File: src/rtl/xuanbo_duotong.sv
// xuanbo_duotong: glitch-free waveform channel selector with amplitude scaling.
// Picks one of N offset-binary waveform channels, defers channel changes to the
// next phase-accumulator wrap (or a forced switch after a timeout), then scales
// the selected sample around midscale by an 8.8 amplitude factor.
module xuanbo_duotong #(
    parameter int W       = 10,
    parameter int N       = 4,
    parameter int SW      = 3,
    parameter int TIMEOUT = 4096
) (
    input  logic              clk,
    input  logic              rst,
    input  logic [N*W-1:0]    din,
    input  logic              din_vld,
    input  logic              guoling,
    input  logic [SW-1:0]     xuanze,
    input  logic              xuanze_qingqiu,
    input  logic [8:0]        fudu,
    output logic [W-1:0]      boxin,
    output logic              boxin_vld,
    output logic [SW-1:0]     dangqian,
    output logic              mang,
    output logic              cuowu
);

    localparam logic STATE_RUN  = 1'b0;
    localparam logic STATE_WAIT = 1'b1;

    // The timer only ever needs to reach TIMEOUT-1, after which it saturates.
    localparam int              TW       = $clog2(TIMEOUT);
    localparam logic [TW-1:0]   TLAST    = TW'(TIMEOUT - 1);
    localparam logic [SW:0]     NCH      = (SW + 1)'(N);
    localparam logic [W:0]      MID_EXT  = (W + 1)'(2 ** (W - 1));
    localparam logic [W-1:0]    MID_OUT  = W'(2 ** (W - 1));

    // Product width: (W+1)-bit signed sample times 10-bit non-negative amplitude.
    localparam int                    PW    = W + 11;
    localparam logic signed [PW-1:0]  RND   = PW'(128);
    localparam logic signed [PW-1:0]  MIDP  = PW'(2 ** (W - 1));
    localparam logic signed [PW-1:0]  MAXP  = PW'(2 ** W - 1);
    localparam logic signed [PW-1:0]  ZEROP = '0;

    logic                   state;
    logic [SW-1:0]          target;
    logic [TW-1:0]          timer;

    logic signed [W:0]      s1;
    logic                   s1_vld;

    logic                   req_ok;
    logic                   req_bad;
    logic                   cancel;
    logic                   switch_now;
    logic [SW-1:0]          next_target;
    logic [SW-1:0]          eff_chan;
    logic [W-1:0]           sel_sample;
    logic signed [W:0]      s1_next;
    logic [8:0]             amp;
    logic signed [PW-1:0]   prod;
    logic signed [PW-1:0]   rounded;
    logic signed [PW-1:0]   scaled;
    logic [W-1:0]           boxin_next;

    // Request decoding and the switch decision; a switch in this cycle already
    // routes this cycle's sample from the new channel.
    always_comb begin
        req_ok      = xuanze_qingqiu && ({1'b0, xuanze} < NCH);
        req_bad     = xuanze_qingqiu && !({1'b0, xuanze} < NCH);
        cancel      = (state == STATE_WAIT) && req_ok && (xuanze == dangqian);
        next_target = (req_ok && (xuanze != dangqian)) ? xuanze : target;
        switch_now  = (state == STATE_WAIT) && !cancel && din_vld &&
                      (guoling || (timer == TLAST));
        eff_chan    = switch_now ? next_target : dangqian;
    end

    // Channel multiplexer and conversion of the chosen sample to signed form.
    always_comb begin
        sel_sample = '0;
        for (int k = 0; k < N; k++) begin
            if (eff_chan == SW'(k)) begin
                sel_sample = din[k*W +: W];
            end
        end
        s1_next = $signed({1'b0, sel_sample} - MID_EXT);
    end

    // Amplitude scaling with round-half-up, re-centering and clamping.
    always_comb begin
        amp     = (fudu > 9'd256) ? 9'd256 : fudu;
        prod    = $signed({{10{s1[W]}}, s1}) * $signed({{(W + 2){1'b0}}, amp});
        rounded = (prod + RND) >>> 8;
        scaled  = rounded + MIDP;
        if (scaled < ZEROP) begin
            boxin_next = '0;
        end else if (scaled > MAXP) begin
            boxin_next = MAXP[W-1:0];
        end else begin
            boxin_next = scaled[W-1:0];
        end
    end

    // Channel-switch FSM: RUN routes the current channel, WAIT holds a pending
    // target until a qualified wrap or the timeout forces the change.
    always_ff @(posedge clk) begin
        if (rst) begin
            state    <= STATE_RUN;
            target   <= '0;
            timer    <= '0;
            dangqian <= '0;
        end else begin
            case (state)
                STATE_RUN: begin
                    if (req_ok && (xuanze != dangqian)) begin
                        target <= xuanze;
                        timer  <= '0;
                        state  <= STATE_WAIT;
                    end
                end
                STATE_WAIT: begin
                    if (cancel) begin
                        state <= STATE_RUN;
                    end else if (switch_now) begin
                        dangqian <= next_target;
                        state    <= STATE_RUN;
                    end else begin
                        target <= next_target;
                        if (timer != TLAST) begin
                            timer <= timer + TW'(1);
                        end
                    end
                end
                default: begin
                    state <= STATE_RUN;
                end
            endcase
        end
    end

    // Sticky flag for requests naming a channel that does not exist.
    always_ff @(posedge clk) begin
        if (rst) begin
            cuowu <= 1'b0;
        end else if (req_bad) begin
            cuowu <= 1'b1;
        end
    end

    // Stage 1: capture the selected sample relative to midscale.
    always_ff @(posedge clk) begin
        if (rst) begin
            s1     <= '0;
            s1_vld <= 1'b0;
        end else begin
            s1_vld <= din_vld;
            if (din_vld) begin
                s1 <= s1_next;
            end
        end
    end

    // Stage 2: publish the scaled sample; the output holds through gaps.
    always_ff @(posedge clk) begin
        if (rst) begin
            boxin     <= MID_OUT;
            boxin_vld <= 1'b0;
        end else begin
            boxin_vld <= s1_vld;
            if (s1_vld) begin
                boxin <= boxin_next;
            end
        end
    end

    assign mang = (state == STATE_WAIT);

endmodule

File: config.mk
export PLATFORM = ihp-sg13g2
export DESIGN_NAME = xuanbo_duotong
export DESIGN_NICKNAME = d
export VERILOG_FILES = /design/src/rtl/xuanbo_duotong.sv
export SDC_FILE = /design/constraint.sdc
export NUM_CORES = 1
export LEC_CHECK = 0
export ABC_AREA = 1
export BUFFER_PORTS_ARGS = -buffer_cell sg13g2_buf_2
export CAP_MARGIN = 30
export CORE_ASPECT_RATIO = 1.2
export CORE_MARGIN = 22
export CORE_UTILIZATION = 55
export CTS_BUF_LIST = sg13g2_buf_2 sg13g2_buf_4 sg13g2_buf_8
export CTS_CLUSTER_SIZE = 8
export DETAILED_ROUTE_END_ITERATION = 6
export HOLD_SLACK_MARGIN = 0.05
export PLACE_DENSITY = 0.75
export SYNTH_ARGS = -nofsm -noshare
export SYNTH_HDL_FRONTEND = slang
export SYNTH_SLANG_ARGS = --single-unit
File: constraint.sdc
create_clock -name clk -period 3.5 [get_ports clk]
set_input_delay 0 -clock clk [delete_from_list [all_inputs] [get_ports clk]]
set_output_delay 0 -clock clk [all_outputs]
set_load 0.005 [all_outputs]
==> results.md <==
* Fin crit period at between 3000 and 4000 ps
* Crit path depth at 29
* Setup WS pre-CTS at between 300 and 400 ps
* Status: completed
* Finished Layout Cells at 1,074
* Gate Count Post-Synth at around 940
* Startpoint Class: flop
* Top cell by count, worst path: nand2_2
* Hpwl dp at roughly 17 mm
* Slew headroom at between 80% and 90%
* Placer Congestion at slightly below 0.6
* Gr usage total at 8.53%
* Synth top area share at between 10% and 20%
* Initial DRC Count at just over 300
* Drt pass-1 iters at 5
* RSZ-0062 raised after global routing: no
* FMAX at between 300 and 400 MHz
* CTS tree: done
* Compound-gate portion of the synthesized area at 16.9%
* Total grt overflow at 0
* Slew of the pin with the lowest slew margin at about 330 ps
* Kind of critical path: flop to flop
* Max-fanout violation count at 0
* Max clock buf depth at 2
* Storage element area at between 0.002 and 0.0025 mm2
* Final setup margin at around 490 ps
* Largest area contributor in the netlist: dfrbpq_1
* Lkg Pwr at 454 nW
* Area of the multi-input gates at ~0.0074 mm2
* Number of max-slew violations in the final report at 0
* Clock-pin transition on the worst setup and hold timing paths at 30 ps
* Vias in the first global route at between 5,000 and 6,000
* Simple-gate portion of the synthesized area at a little over a third
* Yosys reg bits at between 40 and 50
* CP endpoint kind: flop
* Share of layout cells above drive strength 1 at about 14%
* Final clock skew at approximately 2.8 ps
* Mapped cell area at 0.0103 mm2
* Most common cell in the netlist: nand2_1
* Final Hold Viols at 0
* Io pins at 73
* Pwr per Cell Area at roughly 130 mW/mm2
* Vias at 5,846
* Max-cap violations at 0
* Cell depth of the worst flop-to-flop path at 29
* Die X at 169 um
* Synth unique cells at 32
* Die area at between 0.03 and 0.04 mm2
* First-pass GRT wire length at approximately 33 mm
* Largest family of logic cells by synthesized area: simple AND/OR/NAND/NOR gates
* Synthesized area per cell at about 11 um2
* P&R area growth vs syn at 13.2%
* Via-to-Cell Ratio at ~5.4
* CP max stage cell: dfrbpq_1
* Inst Count DP at ~1,000
* Antenna-violating nets left at 0
* Core area at between 0.015 and 0.02 mm2
* Clk root buf: buf_8
* Buffers added on ports at between 70 and 80
* Nets at roughly 1,100
* Mux cell area share after synthesis at 0%
* Dominant synthesized flop cell: dfrbpq_1
* Crit path DAT at between 3000 and 4000 ps
* Critical path's largest stage delay at approximately 290 ps
* Main area contributors after synthesis: dfrbpq_1 (20%), nand2_1 (9.8%), xnor2_1 (9.2%)
* # setup viols final at 0
* Post-synth top cells: nand2_1 (139), inv_1 (107), nor2_1 (106)
* Pin count of the biggest net entering global routing at 9
* Design area at around 0.012 mm2
* Setup TNS Final at 0 ps
* DIE HEIGHT at 194 um
* Total power at 1.56 mW
* Fin crit share at between 80% and 90%
* CP Max Fanout at 8
* Cell depth of the worst hold path at 4
* Min-delay worst type: primary input to flop
* CTS Sinks at 42
* Yosys warning total at 1
* Final Core Density at a little over three fifths
* TritonCTS buffer count at 9
* Effective utilization at floorplan at 55.9%
* XOR/XNOR Fraction of Synth Area at about 18%
* Fill cells at approximately 1,100
* Worst Path Buf+Inv at 2
* DRC viols at 0
* Crit path required time at 3560 ps
* Avg WL per Cell at between 15 and 20 um
* H-tree depth at 3
* Worst-Skew Late Latency at around 180 ps
* Top delay family on crit path: simple AND/OR/NAND/NOR gates
* Initial antenna violation count at 0
* WHS at a little under 70 ps
* Placed cell area at 0.0111 mm2
* VDD IR-drop max at between 0.005 and 0.006 V
* # rows at 39
* Ant. Diodes at 0
* Seq/Total Area, Yosys at between 10% and 20%
* Tap Cells at 0
* Total Wirelength at 20.2 mm
[cell usage in the layout (no fill, tap or decap)]
cell type      instances
nor2_2                13
a21o_1                 9
dfrbpq_2               1
buf_2                 73
nand3b_1               1
a22oi_1               11
buf_4                  2
nand2_2               25
nor2b_2                7
xnor2_1               65
a21o_2                 1
and2_1                11
xor2_1                60
nor3_2                 2
buf_1                 22
a221oi_1              15
dlygate4sd3_1         12
a21oi_2                4
a21oi_1               94
o21ai_1               40
inv_4                  2
nand3_1               79
nor3_1                14
inv_1                112
tiehi                 42
buf_8                  9
inv_2                  6
nand2b_2               1
nand2b_1              25
dfrbpq_1              41
nor2_1               104
or2_1                  2
nor2b_1               31
nand4_1                2
nand2_1              136
[path summary, 6_finish.rpt]
path | start | endpoint | slack [ps]
hold / removal | din[39] | s1[9]$_SDFFE_PP0P_ | 70
hold reg to reg | target[2]$_SDFFE_PP0P_ | target[2]$_SDFFE_PP0P_ | 280
setup / recovery | s1[3]$_SDFFE_PP0P_ | boxin[8]$_SDFFE_PP0P_ | 490
setup reg to reg | s1[3]$_SDFFE_PP0P_ | boxin[8]$_SDFFE_PP0P_ | 490
[state kept, by name (all words and copies together) (netlist names)]
| name | cells |
|---|---|
| s1 | 10 |
| boxin | 10 |
| s1_vld | 1 |
| target | 3 |
| cuowu | 1 |
| dangqian | 3 |
| timer | 12 |
| mang | 1 |
| boxin_vld | 1 |
[timing repair]
| action | CTS | global route |
|---|---|---|
| setup buffers | 0 | 4 |
| resized for setup | 0 | 15 |
| setup endpoints to repair | 0 | 2 |
| hold buffers | 13 | 0 |
| endpoints found under the hold margin | 13 | 0 |
[cell families after synthesis]
family | count (synthesis)
DFF | 42
and+or+nand+nor | 453
buffers and inverters | 142
xor gates and xnor gates | 125
other | 1
AOI/OAI and AO/OA | 174
[worst min-delay path: stages]
cell and delay (ps):
buf_2 50, a22oi_1 50, nand3_1 40, a21oi_1 50
[layer usage]
metal,global-route usage (%),share of wire (%),vias to the layer above,wire length [um]
Metal5,0,0,-,0
Metal4,0.296,4.0,0,797
Metal3,11.9,38,119,7660
Metal2,23.4,58,2452,11700
Metal1,-,-,3275,-
[cell type report]
class,count,area share (%)
sequential,42,17.7
clock buffer,9,1.82
clock inverter,6,0.280
multi-input combinational,752,63.1
inverter,114,5.51
tie,42,2.62
timing repair buffer,109,8.99
[where the power goes]
group | switching [mW] | internal (mW)
logic | 0.297 | 0.232
clock network | 0.132 | 0.194
registers | 0.0190 | 0.689
total | 0.448 | 1.11
Power figures use the tool's default switching activity.
